`config.mk`:
```
export PLATFORM = ihp-sg13g2
export DESIGN_NAME = trng_health_fifo
export DESIGN_NICKNAME = d
export VERILOG_FILES = /design/src/rtl/trng_health_pkg.sv /design/src/rtl/trng_sync_fifo.sv /design/src/rtl/trng_health_fifo.sv
export SDC_FILE = /design/constraint.sdc
export NUM_CORES = 1
export LEC_CHECK = 0
export BUFFER_PORTS_ARGS = -buffer_cell sg13g2_buf_2
export CELL_PAD_IN_SITES_DETAIL_PLACEMENT = 1
export CELL_PAD_IN_SITES_GLOBAL_PLACEMENT = 1
export CORE_UTILIZATION = 30
export DETAILED_ROUTE_END_ITERATION = 12
export GPL_TIMING_DRIVEN = 0
export PLACE_DENSITY_LB_ADDON = 0.3
export REMOVE_ABC_BUFFERS = 1
export SLEW_MARGIN = 5
export SYNTH_ARGS = -nofsm -noshare
export SYNTH_HDL_FRONTEND = slang
export SYNTH_SLANG_ARGS = --single-unit
export TNS_END_PERCENT = 5
```
`constraint.sdc`:
```
create_clock -name clk -period 4.8 [get_ports clk]
set_clock_uncertainty 0.2 [all_clocks]
set_input_delay 0.96 -clock clk [delete_from_list [all_inputs] [get_ports clk]]
set_output_delay 0.96 -clock clk [all_outputs]
set_load 0.02 [all_outputs]
```
`src/rtl/trng_health_pkg.sv`:
```
// Shared constants for the TRNG health-test FIFO: state encodings, default
// cutoffs and a constant clog2 helper.
package trng_health_pkg;

  localparam logic [1:0] ST_OFF     = 2'd0;
  localparam logic [1:0] ST_STARTUP = 2'd1;
  localparam logic [1:0] ST_RUN     = 2'd2;
  localparam logic [1:0] ST_ALARM   = 2'd3;

  localparam int DEF_RCT_CUTOFF    = 4;
  localparam int DEF_APT_WINDOW    = 64;
  localparam int DEF_APT_CUTOFF    = 13;
  localparam int DEF_STARTUP_BYTES = 64;

  function automatic int clog2(input int v);
    int r;
    r = 0;
    while ((1 << r) < v) r = r + 1;
    return r;
  endfunction

endpackage

```
`src/rtl/trng_sync_fifo.sv`:
```
// Single-clock show-ahead FIFO with flush; a push on a full FIFO is accepted
// only when a pop happens in the same cycle.
module trng_sync_fifo
  import trng_health_pkg::*;
#(
  parameter int DW    = 8,
  parameter int DEPTH = 16
) (
  input  logic                    clk,
  input  logic                    rst,
  input  logic                    flush,
  input  logic                    push,
  input  logic [DW-1:0]           wdata,
  input  logic                    pop,
  output logic [DW-1:0]           rdata,
  output logic                    full,
  output logic                    empty,
  output logic [clog2(DEPTH):0]   level
);

  localparam int AW = clog2(DEPTH);
  localparam int LW = AW + 1;

  logic [DW-1:0] r_mem [DEPTH];
  logic [AW-1:0] r_wr_ptr, r_rd_ptr;
  logic [LW-1:0] r_level;
  logic          w_push, w_pop;

  assign full   = (r_level == LW'(DEPTH));
  assign empty  = (r_level == '0);
  assign w_pop  = pop & ~empty;
  assign w_push = push & (~full | w_pop);
  assign rdata  = r_mem[r_rd_ptr];
  assign level  = r_level;

  // Memory is reset so the head reads zero out of reset.
  always_ff @(posedge clk or posedge rst) begin
    if (rst) begin
      r_wr_ptr <= '0;
      r_rd_ptr <= '0;
      r_level  <= '0;
      for (int i = 0; i < DEPTH; i++) r_mem[i] <= '0;
    end else if (flush) begin
      r_wr_ptr <= '0;
      r_rd_ptr <= '0;
      r_level  <= '0;
    end else begin
      if (w_push) begin
        r_mem[r_wr_ptr] <= wdata;
        r_wr_ptr        <= r_wr_ptr + 1'b1;
      end
      if (w_pop) r_rd_ptr <= r_rd_ptr + 1'b1;
      r_level <= r_level + LW'(w_push) - LW'(w_pop);
    end
  end

endmodule

```
`src/rtl/trng_health_fifo.sv`:
```
// TRNG output stage: RCT/APT online health tests, startup qualification and a
// show-ahead output FIFO. Optional drop counter: TRNG_HEALTH_DROP_CNT_EN.
module trng_health_fifo
  import trng_health_pkg::*;
#(
  parameter int DATA_WIDTH    = 8,
  parameter int FIFO_DEPTH    = 16,
  parameter int RCT_CUTOFF    = DEF_RCT_CUTOFF,
  parameter int APT_WINDOW    = DEF_APT_WINDOW,
  parameter int APT_CUTOFF    = DEF_APT_CUTOFF,
  parameter int STARTUP_BYTES = DEF_STARTUP_BYTES
) (
  input  logic                        clk,
  input  logic                        rst,
  input  logic                        en_i,
  input  logic                        clear_i,
  input  logic                        in_valid_i,
  input  logic [DATA_WIDTH-1:0]       in_data_i,
  output logic                        out_valid_o,
  input  logic                        out_ready_i,
  output logic [DATA_WIDTH-1:0]       out_data_o,
  output logic                        alarm_o,
  output logic                        rct_fail_o,
  output logic                        apt_fail_o,
  output logic                        run_o,
  output logic [clog2(FIFO_DEPTH):0]  level_o
`ifdef TRNG_HEALTH_DROP_CNT_EN
  ,output logic [15:0]                drop_cnt_o
`endif
);

  localparam int RCW = clog2(RCT_CUTOFF + 1);
  localparam int AIW = clog2(APT_WINDOW);
  localparam int ACW = clog2(APT_CUTOFF + 1);
  localparam int SCW = clog2(STARTUP_BYTES + 1);

  logic [1:0]            r_state;
  logic [SCW-1:0]        r_su_cnt;
  logic                  r_alarm, r_rct_fail, r_apt_fail;

  logic                  r_rct_seen;
  logic [DATA_WIDTH-1:0] r_rct_last;
  logic [RCW-1:0]        r_rct_cnt;
  logic [AIW-1:0]        r_apt_idx;
  logic [DATA_WIDTH-1:0] r_apt_ref;
  logic [ACW-1:0]        r_apt_cnt;

  logic                  w_acc, w_test_rst;
  logic [RCW-1:0]        w_rct_next;
  logic [ACW-1:0]        w_apt_next;
  logic                  w_rct_fail, w_apt_fail, w_fail;
  logic                  w_push, w_wr, w_pop, w_flush;
  logic                  w_full, w_empty;
  logic [DATA_WIDTH-1:0] w_rdata;
  logic [clog2(FIFO_DEPTH):0] w_level;

  assign w_acc      = in_valid_i & en_i & ((r_state == ST_STARTUP) | (r_state == ST_RUN));
  assign w_test_rst = ~en_i | (r_state == ST_OFF) | ((r_state == ST_ALARM) & clear_i);

  assign w_rct_next = (r_rct_seen && (in_data_i == r_rct_last)) ? r_rct_cnt + 1'b1 : RCW'(1);
  assign w_apt_next = (r_apt_idx == '0) ? ACW'(1)
                                        : r_apt_cnt + ACW'(in_data_i == r_apt_ref);
  assign w_rct_fail = w_acc & (w_rct_next == RCW'(RCT_CUTOFF));
  assign w_apt_fail = w_acc & (w_apt_next == ACW'(APT_CUTOFF));
  assign w_fail     = w_rct_fail | w_apt_fail;

  // A failing byte is never stored; alarm entry flushes in the same edge.
  assign w_push  = w_acc & (r_state == ST_RUN) & ~w_fail;
  assign w_pop   = out_valid_o & out_ready_i;
  assign w_wr    = w_push & (~w_full | w_pop);
  assign w_flush = ~en_i | w_fail;

  always_ff @(posedge clk or posedge rst) begin
    if (rst) begin
      r_rct_seen <= 1'b0;
      r_rct_last <= '0;
      r_rct_cnt  <= '0;
      r_apt_idx  <= '0;
      r_apt_ref  <= '0;
      r_apt_cnt  <= '0;
    end else if (w_test_rst) begin
      r_rct_seen <= 1'b0;
      r_rct_last <= '0;
      r_rct_cnt  <= '0;
      r_apt_idx  <= '0;
      r_apt_ref  <= '0;
      r_apt_cnt  <= '0;
    end else if (w_acc) begin
      r_rct_seen <= 1'b1;
      r_rct_last <= in_data_i;
      r_rct_cnt  <= w_rct_next;
      r_apt_idx  <= r_apt_idx + 1'b1;
      r_apt_cnt  <= w_apt_next;
      if (r_apt_idx == '0) r_apt_ref <= in_data_i;
    end
  end

  always_ff @(posedge clk or posedge rst) begin
    if (rst) begin
      r_state    <= ST_OFF;
      r_su_cnt   <= '0;
      r_alarm    <= 1'b0;
      r_rct_fail <= 1'b0;
      r_apt_fail <= 1'b0;
    end else if (!en_i) begin
      r_state    <= ST_OFF;
      r_su_cnt   <= '0;
      r_alarm    <= 1'b0;
      r_rct_fail <= 1'b0;
      r_apt_fail <= 1'b0;
    end else begin
      if (w_fail) begin
        r_state    <= ST_ALARM;
        r_alarm    <= 1'b1;
        r_rct_fail <= w_rct_fail;
        r_apt_fail <= w_apt_fail;
      end else begin
        case (r_state)
          ST_OFF: begin
            r_state  <= ST_STARTUP;
            r_su_cnt <= '0;
          end
          ST_STARTUP: if (w_acc) begin
            if (r_su_cnt == SCW'(STARTUP_BYTES - 1)) r_state <= ST_RUN;
            else                                     r_su_cnt <= r_su_cnt + 1'b1;
          end
          ST_ALARM: if (clear_i) begin
            r_state    <= ST_STARTUP;
            r_su_cnt   <= '0;
            r_alarm    <= 1'b0;
            r_rct_fail <= 1'b0;
            r_apt_fail <= 1'b0;
          end
          default: ;
        endcase
      end
    end
  end

  trng_sync_fifo #(.DW(DATA_WIDTH), .DEPTH(FIFO_DEPTH)) u_fifo (
    .clk   (clk),
    .rst   (rst),
    .flush (w_flush),
    .push  (w_wr),
    .wdata (in_data_i),
    .pop   (w_pop),
    .rdata (w_rdata),
    .full  (w_full),
    .empty (w_empty),
    .level (w_level)
  );

  assign run_o       = (r_state == ST_RUN);
  assign out_valid_o = run_o & ~w_empty;
  assign out_data_o  = w_rdata;
  assign level_o     = w_level;
  assign alarm_o     = r_alarm;
  assign rct_fail_o  = r_rct_fail;
  assign apt_fail_o  = r_apt_fail;

`ifdef TRNG_HEALTH_DROP_CNT_EN
  logic [15:0] r_drop_cnt;
  logic        w_drop;

  assign w_drop = w_push & ~w_wr;

  always_ff @(posedge clk or posedge rst) begin
    if (rst)                                         r_drop_cnt <= '0;
    else if (~en_i | ((r_state == ST_ALARM) & clear_i)) r_drop_cnt <= '0;
    else if (w_drop && (r_drop_cnt != 16'hFFFF))     r_drop_cnt <= r_drop_cnt + 1'b1;
  end

  assign drop_cnt_o = r_drop_cnt;
`endif

endmodule

```
* After elaboration in Yosys (flattened, before gate mapping) *
Index checks and enable logic that the tools add are counted.

word-level totals
  register bits = 183
  output and inout bits = 18
  logic and storage cells = 147

cells by class
  add/sub/neg operators = 8
  magnitude comparators = 3
  equal/unequal tests = 20
  mux-type cells = 46
  bitwise logic cells = 26
  reductions and logical operators = 14

operators with widths
  cell                                                       count
  bitwise mux 128 bit                                        1
  two-way mux 8 bit                                          8
  two-way mux 7 bit                                          5
  binary-select mux 8 bit (select 4 bit)                     1
  demux 8 bit (select 4 bit)                                 1
  two-way mux 4 bit                                          7
  one-hot mux 7 bit (3 select lines)                         1
  equality test 8 bit                                        2
  bitwise AND 1 bit                                          12
  two-way mux 6 bit                                          2
  greater-or-equal comparator 5 bit (second input constant)  2
  two-way mux 1 bit                                          10
  two-way mux 2 bit                                          5
  NOT 4 -> 5 bit                                             2
  two-way mux 3 bit                                          3
  != test 3 bit (second input constant)                      3
  adder 4 x 1 -> 4 bit (second input constant)               2
  != test 4 bit (second input constant)                      2
  nonzero test 2 bit                                         4
  adder 7 x 1 -> 7 bit (second input constant)               1
  equality test 7 x 6 -> 1 bit (second input constant)       1
  bitwise OR 1 bit                                           7
  adder 6 x 1 -> 6 bit (second input constant)               1
  logical NOT 6 bit                                          1
  other kinds (24)                                           33

* Logic depth before layout (Yosys ltp) *
Gate-level depths: netlist of run 1.

  depth after elaboration = 13
  mapped depth = 11
  depth with buffers taken out = 6

* By module *
From an unflattened synthesis of run 1, not the netlist that was laid out.

second synthesis, totals
  cell total of the unflattened synthesis = 742
  area, all modules = 16539.7 sq um

modules (own cells, without submodules)
  module            times used  cells an instance  area an instance (sq um)
  trng_sync_fifo    1           479                12401.4
  trng_health_fifo  1           263                4138.3

* Worst setup path after synthesis of run 1 *
OpenSTA, ideal clock, no wires.

  kind = flip-flop to output port
  from = register u_fifo.r_rd_ptr[0]
  to = output port out_data_o[0]
  data arrival time = 1.229 ns
  path slack = 2.411 ns
  stages on the path, launching flop included = 6
  path through = dfrbpq_1 -> buf_1 -> buf_2 -> buf_1 -> mux4_1 -> mux4_1

on the way
  longest elaborated chain between the ends = 4

RTL lines
  item                                                  line                    RTL
  from (decl)                                           trng_sync_fifo.sv:25    logic [AW-1:0] r_wr_ptr, r_rd_ptr;
  from (signal assigned)                                trng_sync_fifo.sv:52    if (w_pop) r_rd_ptr <= r_rd_ptr + 1'b1;
  NOT 4 -> 5 bit (implied by the code)                  trng_sync_fifo.sv:33    assign rdata = r_mem[r_rd_ptr];
  binary-select mux 8 bit (select 4 bit)                trng_sync_fifo.sv:33
  two-way mux 8 bit (implied by the code) (2 in a row)  trng_sync_fifo.sv:33
  to (decl)                                             trng_health_fifo.sv:21  output logic [DATA_WIDTH-1:0] out_data_o,

No other way between the ends. The select of a mux whose other input is x is not followed.

* Worst setup path after layout of run 1 *
  from = input port in_data_i[5]
  to = register u_fifo.r_mem[80] in the netlist's numbering

on the way
  longest elaborated chain between the ends = 11

RTL lines
  item                                                        line                                            RTL
  from (decl)                                                 trng_health_fifo.sv:18                          input logic [DATA_WIDTH-1:0] in_data_i,
  equality test 8 bit, on equally long branches               trng_health_fifo.sv:62, trng_health_fifo.sv:60
  adder 4 x 1 -> 4 bit or logical AND 1 bit (tied branches)   trng_health_fifo.sv:62, trng_health_fifo.sv:60
  two-way mux 4 bit or two-way mux 3 bit (tied branches)      trng_health_fifo.sv:61, trng_health_fifo.sv:60
  equality test 4 bit or equality test 3 bit (tied branches)  trng_health_fifo.sv:64, trng_health_fifo.sv:63
  bitwise AND 1 bit, on equally long branches                 trng_health_fifo.sv:64, trng_health_fifo.sv:63
  bitwise OR 1 bit *                                          trng_health_fifo.sv:65                          assign w_fail = w_rct_fail | w_apt_fail;
  NOT 1 bit                                                   trng_health_fifo.sv:68                          assign w_push = w_acc & (r_state == ST_RUN) & ~w_fail;
  bitwise AND 1 bit                                           trng_health_fifo.sv:68
  bitwise AND 1 bit                                           trng_health_fifo.sv:70                          assign w_wr = w_push & (~w_full | w_pop);
  bitwise AND 1 bit                                           trng_sync_fifo.sv:32                            assign w_push = push & (~full | w_pop);
  AND reduction 2 bit (no line) *                             -
  to (signal, indexed assignment)                             trng_sync_fifo.sv:49                            r_mem[r_wr_ptr] <= wdata;
  to (decl)                                                   trng_sync_fifo.sv:24                            logic [DW-1:0] r_mem [DEPTH];

Every way passes the cells marked *; elsewhere a longest branch is shown, timed or not.
A chain may end at the register's enable or synchronous reset.

==> metrics.md, run 1 <==
| Metric | Value |
|---|---|
| Metal2 Wirelength | `roughly 18000 um` |
| DR WL/cell | `roughly 37 um` |
| Unrepaired setup endpoints after global routing | `false` |
| N_taps | `0` |
| Crit path launch type | `primary input` |
| R2R depth | `9` |
| Reg-to-Reg End | `u_fifo.r_mem[80]$_DFFE_PP0P_` |
| Post-route core utilization | `roughly a third` |
| CTS tree | `done` |
| Slew Limit Fails | `0` |
| Number of setup violations in the final report | `0` |
| Final setup TNS | `0 ns` |
| Crit path required time | `~4.9 ns` |
| First DRT Iteration DRCs | `around 280` |
| DP HPWL | `approximately 24000 um` |
| Critical path, cell by cell | `buf_2 -> buf_1 -> buf_1 -> xnor2_1 -> nand4_1 -> nor2_2 -> mux2_1 -> buf_1 -> buf_1 -> nand4_1 -> mux2_1` |
| Final WS setup | `1.25 ns` |
| WL final | `around 33000 um` |
| Min Tclk post-route | `around 3.5 ns` |
| Layout area overhead | `9.13%` |
| Detail Route Antenna Nets | `0` |
| Critical Path Most Common Cell | `buf_1` |
| Slowest library cell on the worst path | `nand4_1` |
| DR pass1 iterations | `4` |
| # clock sinks | `between 150 and 200` |
| Maximum clock path buffer count | `3` |
| CTS resizes | `0` |
| Top cells by area, synth | `dfrbpq_1 (53%), mux2_1 (17%), mux4_1 (5.6%), buf_8 (1.8%), nand3_1 (1.7%)` |
| Status | `complete, but fails checks` |
| Critical path startpoint | `in_data_i[5]` |
| Total number of vias | `6075` |
| Yosys warns | `1` |
| DP Worst Slack | `roughly 0.7 ns` |
| Std-Cell Rows | `62` |
| Buffers plus inverters on the worst setup path | `5` |
| Antenna diode count | `0` |
| Primary FF master, synth | `dfrbpq_1` |
| Starting Density | `approximately 30%` |
| Fillers | `around 3700` |
| Fmax | `approximately 280 MHz` |
| Post-synth top area cell | `dfrbpq_1` |
| Post-Syn Area | `roughly 17000 um^2` |
| Post-CTS Hold Fix Bufs | `0` |
| Proportion of layout cells with a drive suffix above 1 | `about a tenth` |
| Power per cell area | `approximately 210 nW/um^2` |
| Slew headroom | `63.1%` |
| Worst hold stages | `1` |
| Critical Path Stages | `11` |
| Share of Yosys cell area claimed by the top area cell type | `a little over half` |
| Metal4 WL post-DR | `89 um` |
| GRT Util Overall | `~6%` |
| CORE AREA | `between 50000 and 60000 um^2` |
| Worst-Skew Late Latency | `0.37 ns` |
| Post-synthesis sequential area ratio | `~53%` |
| Crit Path Max Fanout | `8` |
| FF+latch count, synth | `between 150 and 200` |
| Pin count of the biggest net entering global routing | `17` |
| Die area | `between 70000 and 80000 um^2` |
| Vias in the first global route | `between 6000 and 7000` |
| Clock buffer count from CTS | `49` |
| Post CTS Setup Buffer Count | `0` |
| Final Instance Area | `18500 um^2` |
| Width of the die | `between 200 and 300 um` |
| Io pins | `32` |
| Critical path's top delay family | `simple AND/OR/NAND/NOR gates` |
| Setup crit end kind | `register` |
| Critical Path Max Stage Delay | `around 0.78 ns` |
| First-pass GRT wire length | `roughly 51000 um` |
| Die height | `273 um` |
| Final cycle utilization of the critical path | `around three quarters` |
| Syn Area/Cell | `approximately 22 um^2` |
| RePlAce Congestion | `0.441` |
| Grt ovf | `0` |
| Antenna violations before repair | `0` |
| Post-Synthesis Cells | `about 770` |
| Residual DRC count | `0` |
| Placed Area | `~17000 um^2` |
| Reg2reg setup slack | `about 2.0 ns` |
| Synth unique cells | `34` |
| Worst Setup EP | `u_fifo.r_mem[80]$_DFFE_PP0P_` |
| Clock root buffer | `buf_8` |
| Vias per cell | `approximately 7` |
| CTS clk-pin slew, worst paths | `around 0.03 ns` |
| Setup CP Type | `primary input to register` |
| Max-fanout violation count | `1` |
| Leak | `2370 nW` |
| Critical path arrival | `approximately 3.6 ns` |
| Worst r2r src | `r_state[0]$_DFFE_PP0P_` |
| Layout Nets | `about 890` |
| H-Tree Depth | `5` |
| Max_cap viols | `0` |
| Max IR drop VDD | `2370 uV` |
| I/O Buffers | `31` |
| Final Hold Viols | `0` |
| Hold WC Path Type | `register to register` |
| Least-Margin Pin Slew | `a little over 0.9 ns` |
| Failing checks | `fanout limit` |
| Wire length on Metal3 | `about 15000 um` |
| Total power | `3.88 mW` |
-- cell usage after synthesis, types with 7 or more instances --
| cell | count |
|---|---|
| nor2_1 | 37 |
| buf_8 | 13 |
| a21oi_1 | 15 |
| a221oi_1 | 7 |
| nand2_1 | 23 |
| xor2_1 | 17 |
| a22oi_1 | 21 |
| dfrbpq_1 | 183 |
| nor3_1 | 13 |
| buf_4 | 12 |
| nand3_1 | 32 |
| o21ai_1 | 24 |
| mux4_1 | 25 |
| mux2_1 | 160 |
| buf_1 | 36 |
| or2_1 | 12 |
| and2_1 | 16 |
| xnor2_1 | 17 |
| buf_2 | 15 |
| inv_1 | 31 |
| nand4_1 | 18 |
-- sequential cells by signal (all words and copies together), names as in the netlist --
signal           flops
alarm_o              1
apt_fail_o           1
r_apt_cnt            4
r_apt_idx            6
r_apt_ref            8
r_rct_cnt            3
r_rct_last           8
r_rct_seen           1
r_state              2
r_su_cnt             7
rct_fail_o           1
u_fifo.level         5
u_fifo.r_mem       128
u_fifo.r_rd_ptr      4
u_fifo.r_wr_ptr      4
-- logic make-up (layout without fill, tap and decap cells) --
kind of cell / Yosys count / in the layout / synth area share, %
compound gates: 70 / 70 / 4.26
xor+xnor: 34 / 34 / 2.91
buf+inv: 110 / 220 / 6.98
flops: 183 / 183 / 52.9
mux: 185 / 185 / 22.8
simple gates: 186 / 186 / 10.1
-- cells in the final DEF, fill, tap and decap left out, types with 2 or more instances in the layout --
cell type	instances
dfrbpq_1	183
nor2b_1	6
nand4_1	18
nor3_1	13
buf_16	16
and2_1	16
nand2b_1	6
mux4_1	25
mux2_1	160
inv_1	40
nor2_1	37
a221oi_1	7
nand3b_1	3
and3_1	3
or2_1	12
nand3_1	32
nor4_2	3
a21o_1	3
o21ai_1	24
xor2_1	17
a21oi_1	15
a22oi_1	21
and4_1	4
buf_1	100
or3_1	2
buf_2	31
nand2_1	23
buf_8	33
nor4_1	5
xnor2_1	17
-- final cells by class --
cell class | instances | area, um^2 | area share, %
clock buffer | 49 | 1500 | 8.14
sequential | 183 | 8960 | 48.5
timing repair buffer | 131 | 1010 | 5.45
multi-input combinational | 475 | 6790 | 36.7
clock inverter | 9 | 49.0 | 0.265
inverter | 31 | 169 | 0.913
-- power breakdown --
| group | switching (mW) | internal (mW) |
|---|---|---|
| clock network | 0.501 | 0.995 |
| logic | 0.122 | 0.102 |
| registers | 0.0225 | 2.14 |
| total | 0.645 | 3.23 |
-- routing by layer --
layer   vias up  part of all wire [%]  GRT usage [%]
Metal4        0                  0.27              0
Metal3       22                    46           9.84
Metal5        -                     0              0
Metal1     3110                     -              -
Metal2     2943                    54           14.4
-- stage by stage --
| stage | hold slack, ns | std cells |
|---|---|---|
| 6_report | 0.0751 | 878 |
| 3_3_place_gp | 0.0661 | 720 |
| 2_1_floorplan | 0.0544 | 689 |
| 3_5_place_dp | 0.0669 | 820 |
| 5_1_grt | 0.0808 | 878 |
| 4_1_cts | 0.0772 | 878 |
-- how the worst min path moves through the flow --
stage / end / startpoint
2_1_floorplan: r_su_cnt[6]$_DFFE_PP0P_ / r_su_cnt[6]$_DFFE_PP0P_
3_3_place_gp: r_su_cnt[6]$_DFFE_PP0P_ / r_su_cnt[6]$_DFFE_PP0P_
3_5_place_dp: r_su_cnt[6]$_DFFE_PP0P_ / r_su_cnt[6]$_DFFE_PP0P_
4_1_cts: r_su_cnt[6]$_DFFE_PP0P_ / r_su_cnt[6]$_DFFE_PP0P_
5_1_grt: r_su_cnt[6]$_DFFE_PP0P_ / r_su_cnt[6]$_DFFE_PP0P_
6_report: r_su_cnt[6]$_DFFE_PP0P_ / r_su_cnt[6]$_DFFE_PP0P_
Power figures use the tool's default switching activity.
==> inputs of run 2 (changes only) <==
==> constraint.sdc (replaced) <==
create_clock -name clk -period 3 [get_ports clk]
set_clock_uncertainty 0.2 [all_clocks]
set_input_delay 0.6 -clock clk [delete_from_list [all_inputs] [get_ports clk]]
set_output_delay 0.6 -clock clk [all_outputs]
set_load 0.02 [all_outputs]
==> run 2 against run 1 <==
Against the previous run: the flow still finishes with violations (fanout limit); clock-buffer cell count did not move; routed wire length increased by 0.43%; sequential share of layout area down 0.26 points; die area stayed put; first-iteration DRC count up 3.3%; critical endpoint is now u_fifo.r_mem[89]$_DFFE_PP0P_; largest power group unchanged.
==> metrics.md, run 2 (synthesis gave the netlist of run 1 again) <==
| Metric | Value |
|---|---|
| Final Instance Area | `between 15000 and 20000 um^2` |
| DR pass1 iterations | `4` |
| Die area | `approximately 74000 um^2` |
| WL final | `32900 um` |
| Placed Area | `approximately 17000 um^2` |
| Min Tclk post-route | `roughly 2.8 ns` |
| FF/Latch Area | `~9000 um^2` |
| Hold path endpoint | `r_su_cnt[6]$_DFFE_PP0P_` |
| Critical path, cell by cell | `buf_2 -> buf_1 -> buf_4 -> xnor2_1 -> nand4_1 -> nor2_2 -> mux2_2 -> buf_1 -> buf_1 -> nand3_1 -> mux2_1` |
| Pin count of the biggest net entering global routing | `17` |
| Worst r2r src | `r_state[0]$_DFFE_PP0P_` |
| Vias in the first global route | `6905` |
| Max_cap viols | `0` |
| Fmax | `352 MHz` |
| Std-Cell Rows | `62` |
| Clock buffer count from CTS | `49` |
| CORE AREA | `between 50000 and 60000 um^2` |
| Proportion of layout cells with a drive suffix above 1 | `a little under an eighth` |
| Starting Density | `between 30% and 40%` |
| H-Tree Depth | `5` |
| Fillers | `about 3700` |
| Critical path arrival | `2.89 ns` |
| Crit Path Max Fanout | `8` |
| Worst hold stages | `1` |
| Status | `complete, but fails checks` |
| Least-Margin Pin Slew | `between 0.8 and 0.9 ns` |
| DP Worst Slack | `-0.719 ns` |
| Most common cell after layout, fill and taps aside | `dfrbpq_1` |
| Max reg flops | `between 100 and 150` |
| Power per cell area | `between 300 and 400 nW/um^2` |
| Detail Route Antenna Nets | `0` |
| Clock root buffer | `buf_8` |
| Leak | `between 2000 and 2500 nW` |
| Total number of vias | `6100` |
| Layout Nets | `889` |
| Reg-to-Reg End | `u_fifo.r_mem[89]$_DFFE_PP0P_` |
| Hold WC Path Type | `register to register` |
| R2R depth | `9` |
| Unrepaired setup endpoints after global routing | `false` |
| Final cycle utilization of the critical path | `between 90% and 100%` |
| Max-fanout violation count | `1` |
| Io pins | `32` |
| N_taps | `0` |
| Failing checks | `fanout limit` |
| Antenna violations before repair | `0` |
| Die height | `273 um` |
| Highest-count cells in the layout ignoring fill and taps | `dfrbpq_1 (183), mux2_1 (159), buf_1 (90)` |
| Antenna diode count | `0` |
| Setup crit end kind | `register` |
| Final setup TNS | `0 ns` |
| Slowest library cell on the worst path | `nand3_1` |
| # clock sinks | `183` |
| First-pass GRT wire length | `roughly 51000 um` |
| WHS | `approximately 0.075 ns` |
| First DRT Iteration DRCs | `roughly 280` |
| RePlAce Congestion | `roughly 0.44` |
| Slew headroom | `around 67%` |
| Hold Crit Start | `r_su_cnt[6]$_DFFE_PP0P_` |
| GRT Util Overall | `5.96%` |
| Largest Register | `u_fifo.r_mem` |
| Top flop regs | `u_fifo.r_mem: 128 flops, r_apt_ref: 8 flops, r_rct_last: 8 flops` |
| CTS tree | `done` |
| Post-route core utilization | `33.4%` |
| Worst-Skew Late Latency | `0.37 ns` |
| DR WL/cell | `roughly 37 um` |
| Vias per cell | `between 6 and 7` |
| Layout area overhead | `9.72%` |
| Crit path required time | `roughly 3.1 ns` |
| Number of setup violations in the final report | `0` |
| Grt ovf | `0` |
| Crit path launch type | `primary input` |
| Maximum clock path buffer count | `3` |
| Final Hold Viols | `0` |
| Post-CTS Hold Fix Bufs | `0` |
| Critical Path Most Common Cell | `buf_1` |
| I/O Buffers | `31` |
| DP HPWL | `between 20000 and 25000 um` |
| Critical Path Max Stage Delay | `0.68 ns` |
| Max IR drop VDD | `roughly 4200 uV` |
| Footprint of the multi-input gates | `6790 um^2` |
| Setup CP Type | `primary input to register` |
| Residual DRC count | `0` |
| Final WS setup | `0.157 ns` |
| Reg2reg setup slack | `around 0.36 ns` |
| Width of the die | `about 270 um` |
| CTS clk-pin slew, worst paths | `0.03 ns` |
| Slew Limit Fails | `0` |
==> run 2: cell types whose count changed in the layout (fill, tap and decap cells not counted), sizes merged <==
cell  change
buf       +4
==> run 2: timing repair <==
item	in CTS	in global routing
pin swaps	2	5
setup buffers	1	3
setup endpoints to repair	80	78
resized for setup	6	9
==> run 2: how the worst max path moves through the flow <==
stage | startpoint | end | slack [ns] | cells past startpoint
3_5_place_dp | in_data_i[5] | u_fifo.r_mem[80]$_DFFE_PP0P_ | -0.72 | 11
5_1_grt | in_data_i[6] | u_fifo.r_mem[102]$_DFFE_PP0P_ | 0.009 | 11
2_1_floorplan | rst | alarm_o$_DFFE_PP0P_ | -1.11 | 1
4_1_cts | in_data_i[6] | u_fifo.r_mem[39]$_DFFE_PP0P_ | 0.003 | 11
3_3_place_gp | rst | u_fifo.r_mem[32]$_DFFE_PP0P_ | -2.69 | 2
6_report | in_data_i[6] | u_fifo.r_mem[89]$_DFFE_PP0P_ | 0.16 | 11
==> run 2: area by class of cell <==
type	count	area share (%)
sequential	183	48.2
timing repair buffer	135	5.95
clock inverter	9	0.264
inverter	31	0.908
clock buffer	49	8.09
multi-input combinational	475	36.5
==> run 2: where the power goes <==
| part | switching, mW | total (mW) | internal (mW) |
|---|---|---|---|
| clock | 0.801 | 2.39 | 1.59 |
| sequential | 0.0363 | 3.46 | 3.42 |
| combinational | 0.195 | 0.360 | 0.165 |
| total | 1.03 | 6.21 | 5.18 |
==> run 2: per-stage QoR <==
stage,power (mW),cells
floorplan,3.72,689
global placement,3.86,720
detailed placement,3.85,820
CTS,6.24,879
global route,6.38,882
finish,6.21,882
==> run 2: critical path: cells and delay by family <==
family,cells,cell delay [ns]
AND/OR/NAND/NOR,3,1.00
buffers and inverters,5,0.71
XOR/XNOR,1,0.10
multiplexers,2,0.47
==> run 2: routing by layer <==
metal	global-route usage [%]	vias up	wire length, um
Metal3	9.82	32	14900
Metal1	-	3124	-
Metal4	0	0	121
Metal2	14.4	2944	17900
Metal5	0	-	0
==> inputs of run 3 (changes only) <==
--- a/config.mk
+++ b/config.mk
@@ -5,6 +5,7 @@
 export SDC_FILE = /design/constraint.sdc
 export NUM_CORES = 1
 export LEC_CHECK = 0
+export ABC_AREA = 1
 export BUFFER_PORTS_ARGS = -buffer_cell sg13g2_buf_2
 export CELL_PAD_IN_SITES_DETAIL_PLACEMENT = 1
 export CELL_PAD_IN_SITES_GLOBAL_PLACEMENT = 1
==> run 3 against run 2 <==
Against the previous run: sequential cell count unchanged; worst setup slack got worse by 0.030 ns; final cell count increased by 33%; power increased by 6.1%; clock-buffer cell count unchanged; area after synthesis decreased by 5.5%; die area decreased by 4.8%; global-route usage increased by 1.2 points; final area decreased by 2.0%; first-iteration DRC count increased by 9.9%; register-to-register slack improved by 0.04 ns; the flow still finishes with violations (fanout limit); hold slack about the same.
==> metrics.md, run 3 <==
| Metric | Value |
|---|---|
| Starting Density | `a little under a third` |
| Std-Cell Rows | `60` |
| Post-synth top area cell | `dfrbpq_1` |
| CTS tree | `done` |
| Clock network power share | `between 30% and 40%` |
| Post-Synthesis Cells | `1006` |
| Slew Limit Fails | `0` |
| Antenna violations before repair | `0` |
| Status | `complete, but fails checks` |
| Max-fanout violation count | `1` |
| Failing checks | `fanout limit` |
| Top cells by area, synth | `dfrbpq_1 (56%), o21ai_1 (11%), nand2_1 (8.8%), nor2_1 (5.4%), inv_1 (2.9%)` |
| Worst hold stages | `1` |
| First-pass GRT wire length | `~57000 um` |
| Power per cell area | `362 nW/um^2` |
| Proportion of layout cells with a drive suffix above 1 | `~12%` |
| Clock root buffer | `buf_8` |
| Critical path, cell by cell | `buf_4 -> inv_1 -> buf_2 -> buf_1 -> nand2_1 -> a21oi_1 -> a221oi_1 -> a21oi_1 -> buf_2` |
| Max_cap viols | `0` |
| Max IR drop VDD | `roughly 5300 uV` |
| N_taps | `0` |
| Die height | `about 270 um` |
| Min Tclk post-route | `about 2.9 ns` |
| P_int | `around 5.3 mW` |
| Layout Nets | `roughly 1200` |
| Maximum clock path buffer count | `3` |
| Fmax | `about 350 MHz` |
| Synth unique cells | `31` |
| FF+latch count, synth | `183` |
| Syn Area/Cell | `around 16 um^2` |
| Width of the die | `266 um` |
| CTS clk-pin slew, worst paths | `approximately 0.03 ns` |
| DP Worst Slack | `-0.456 ns` |
| Share of power burned in registers | `54.0%` |
| Layout area overhead | `13.8%` |
| Reg2reg setup slack | `~0.4 ns` |
| Total number of vias | `7458` |
| I/O Buffers | `31` |
| Most common cell after layout, fill and taps aside | `o21ai_1` |
| CORE AREA | `between 50000 and 60000 um^2` |
| Final WS setup | `around 0.13 ns` |
| Number of setup violations in the final report | `0` |
| Worst-Skew Late Latency | `0.38 ns` |
| Least-Margin Pin Slew | `~0.35 ns` |
| Hold WC Path Type | `register to register` |
| Slowest library cell on the worst path | `dfrbpq_1` |
| Crit path required time | `2.20 ns` |
| DR WL/cell | `roughly 32 um` |
| Share of Yosys cell area claimed by the top area cell type | `between 50% and 60%` |
| H-Tree Depth | `5` |
| Worst r2r src | `r_state[0]$_DFFE_PP0P_` |
| Combinational power share | `a little under a tenth` |
| Primary FF master, synth | `dfrbpq_1` |
| Critical path arrival | `between 2 and 2.5 ns` |
| DR pass1 iterations | `4` |
| Vias per cell | `between 6 and 7` |
| Detail Route Antenna Nets | `0` |
| Post-route core utilization | `a little over a third` |
| Slew headroom | `a little under nine tenths` |
| Post-Syn Area | `between 15000 and 20000 um^2` |
| Grt ovf | `0` |
| Setup crit end kind | `primary output` |
| Setup CP Type | `register to primary output` |
| Post-synthesis sequential area ratio | `56.0%` |
| First DRT Iteration DRCs | `~310` |
| Io pins | `32` |
| Leak | `about 2100 nW` |
| Synth cell count leaders | `nand2_1 (194), o21ai_1 (194), dfrbpq_1 (183)` |
| Highest-count cells in the layout ignoring fill and taps | `o21ai_1 (194), nand2_1 (193), dfrbpq_1 (183)` |
| Largest Register | `u_fifo.r_mem` |
| Antenna diode count | `0` |
| RePlAce Congestion | `between 0.4 and 0.5` |
| Yosys warns | `1` |
| Crit path launch type | `register` |
| Clock buffer count from CTS | `49` |
| # clock sinks | `approximately 180` |
| Hold path endpoint | `r_su_cnt[6]$_DFFE_PP0P_` |
| Hold Crit Start | `r_su_cnt[6]$_DFFE_PP0P_` |
| Final Hold Viols | `0` |
| DP HPWL | `28100 um` |
| Max reg flops | `between 100 and 150` |
| Final setup TNS | `0 ns` |
| Pin count of the biggest net entering global routing | `17` |
| WL final | `37700 um` |
| Vias in the first global route | `8123` |
| Total power | `6.59 mW` |
| Critical Path Max Stage Delay | `between 0.2 and 0.3 ns` |
| Reg-to-Reg End | `u_fifo.r_mem[100]$_DFFE_PP0P_` |
| R2R depth | `18` |
| Psw | `around 1.3 mW` |
| Top flop regs | `u_fifo.r_mem: 128 flops, r_apt_ref: 8 flops, r_rct_last: 8 flops` |
| Final cycle utilization of the critical path | `a little over nine tenths` |
| Residual DRC count | `0` |
| GRT Util Overall | `7.14%` |
| Die area | `slightly above 70000 um^2` |
| Crit Path Max Fanout | `8` |
| Sw Ratio | `19.6%` |
| Post-CTS Hold Fix Bufs | `0` |
[run 3: cell types whose count changed after synthesis, moves of 19 or more]
| cell | change |
|---|---|
| nor2_1 | +82 |
| nand2_1 | +171 |
| mux4_1 | -25 |
| o21ai_1 | +170 |
| mux2_1 | -160 |
| inv_1 | +55 |
| a21oi_1 | +21 |
| nand2_2 | +20 |
| nor3_1 | +19 |
[run 3: cells by family (layout without fill, tap and decap cells)]
logic type | Yosys count | in the layout | share of synthesized area [%]
buffers and inverters | 133 | 298 | 6.76
AND/OR/NAND/NOR | 430 | 430 | 21.7
flip-flops | 183 | 183 | 56.0
AO/OA/AOI/OAI | 242 | 242 | 13.9
XOR/XNOR | 18 | 18 | 1.63
[run 3: what timing repair did]
| item | 4_1_cts | 5_1_grt |
|---|---|---|
| setup buffers | 2 | 3 |
| gates resized for setup | 8 | 13 |
| endpoints found under the setup margin | 30 | 58 |
| pin swaps | 1 | 0 |
[run 3: worst max-delay path: cells and delay by family (launching register included)]
family,cells,cell delay [ns]
AOI/OAI and AO/OA,3,0.50
DFF,1,0.26
and+or+nand+nor,1,0.08
buffers and inverters,5,0.86
[run 3: metrics by stage]
step	area, um^2	hold slack, ns	std cells
5_1_grt	18200	0.0898	1171
3_3_place_gp	15700	0.0691	993
6_report	18200	0.0753	1171
3_5_place_dp	16500	0.0717	1108
4_1_cts	18100	0.0800	1168
2_1_floorplan	15400	0.0577	962
[run 3: cell type report]
type,count,area (um^2)
fillers,3709,34000
flip-flops and latches,183,8960
multi-input cells,690,6000
clock buffers,49,1500
repair buffers,151,1200
inverters,89,495
clock inverters,9,49.0
[run 3: worst max path at each step]
stage / from / to / cells past startpoint
floorplan: rst / alarm_o$_DFFE_PP0P_ / 1
CTS: in_data_i[4] / u_fifo.r_mem[76]$_DFFE_PP0P_ / 18
global placement: rst / u_fifo.r_mem[11]$_DFFE_PP0P_ / 2
global route: in_data_i[4] / u_fifo.r_mem[0]$_DFFE_PP0P_ / 19
finish: u_fifo.r_rd_ptr[2]$_DFFE_PP0P_ / out_data_o[2] / 9
detailed placement: in_data_i[4] / u_fifo.r_mem[31]$_DFFE_PP0P_ / 16
[run 3: layer usage]
metal	global-route usage (%)	routed length (um)
Metal5	0	0
Metal4	0.0731	745
Metal3	11.9	17200
Metal2	17.1	19800
[run 3: power groups by stage]
stage               Combinational (mW)  Sequential [mW]  Clock, mW
finish                           0.625             3.56       2.41
global route                     0.712             3.57       2.54
CTS                              0.636             3.56       2.42
detailed placement               0.630             3.59          0
global placement                 0.589             3.63          0
floorplan                        0.378             3.61          0
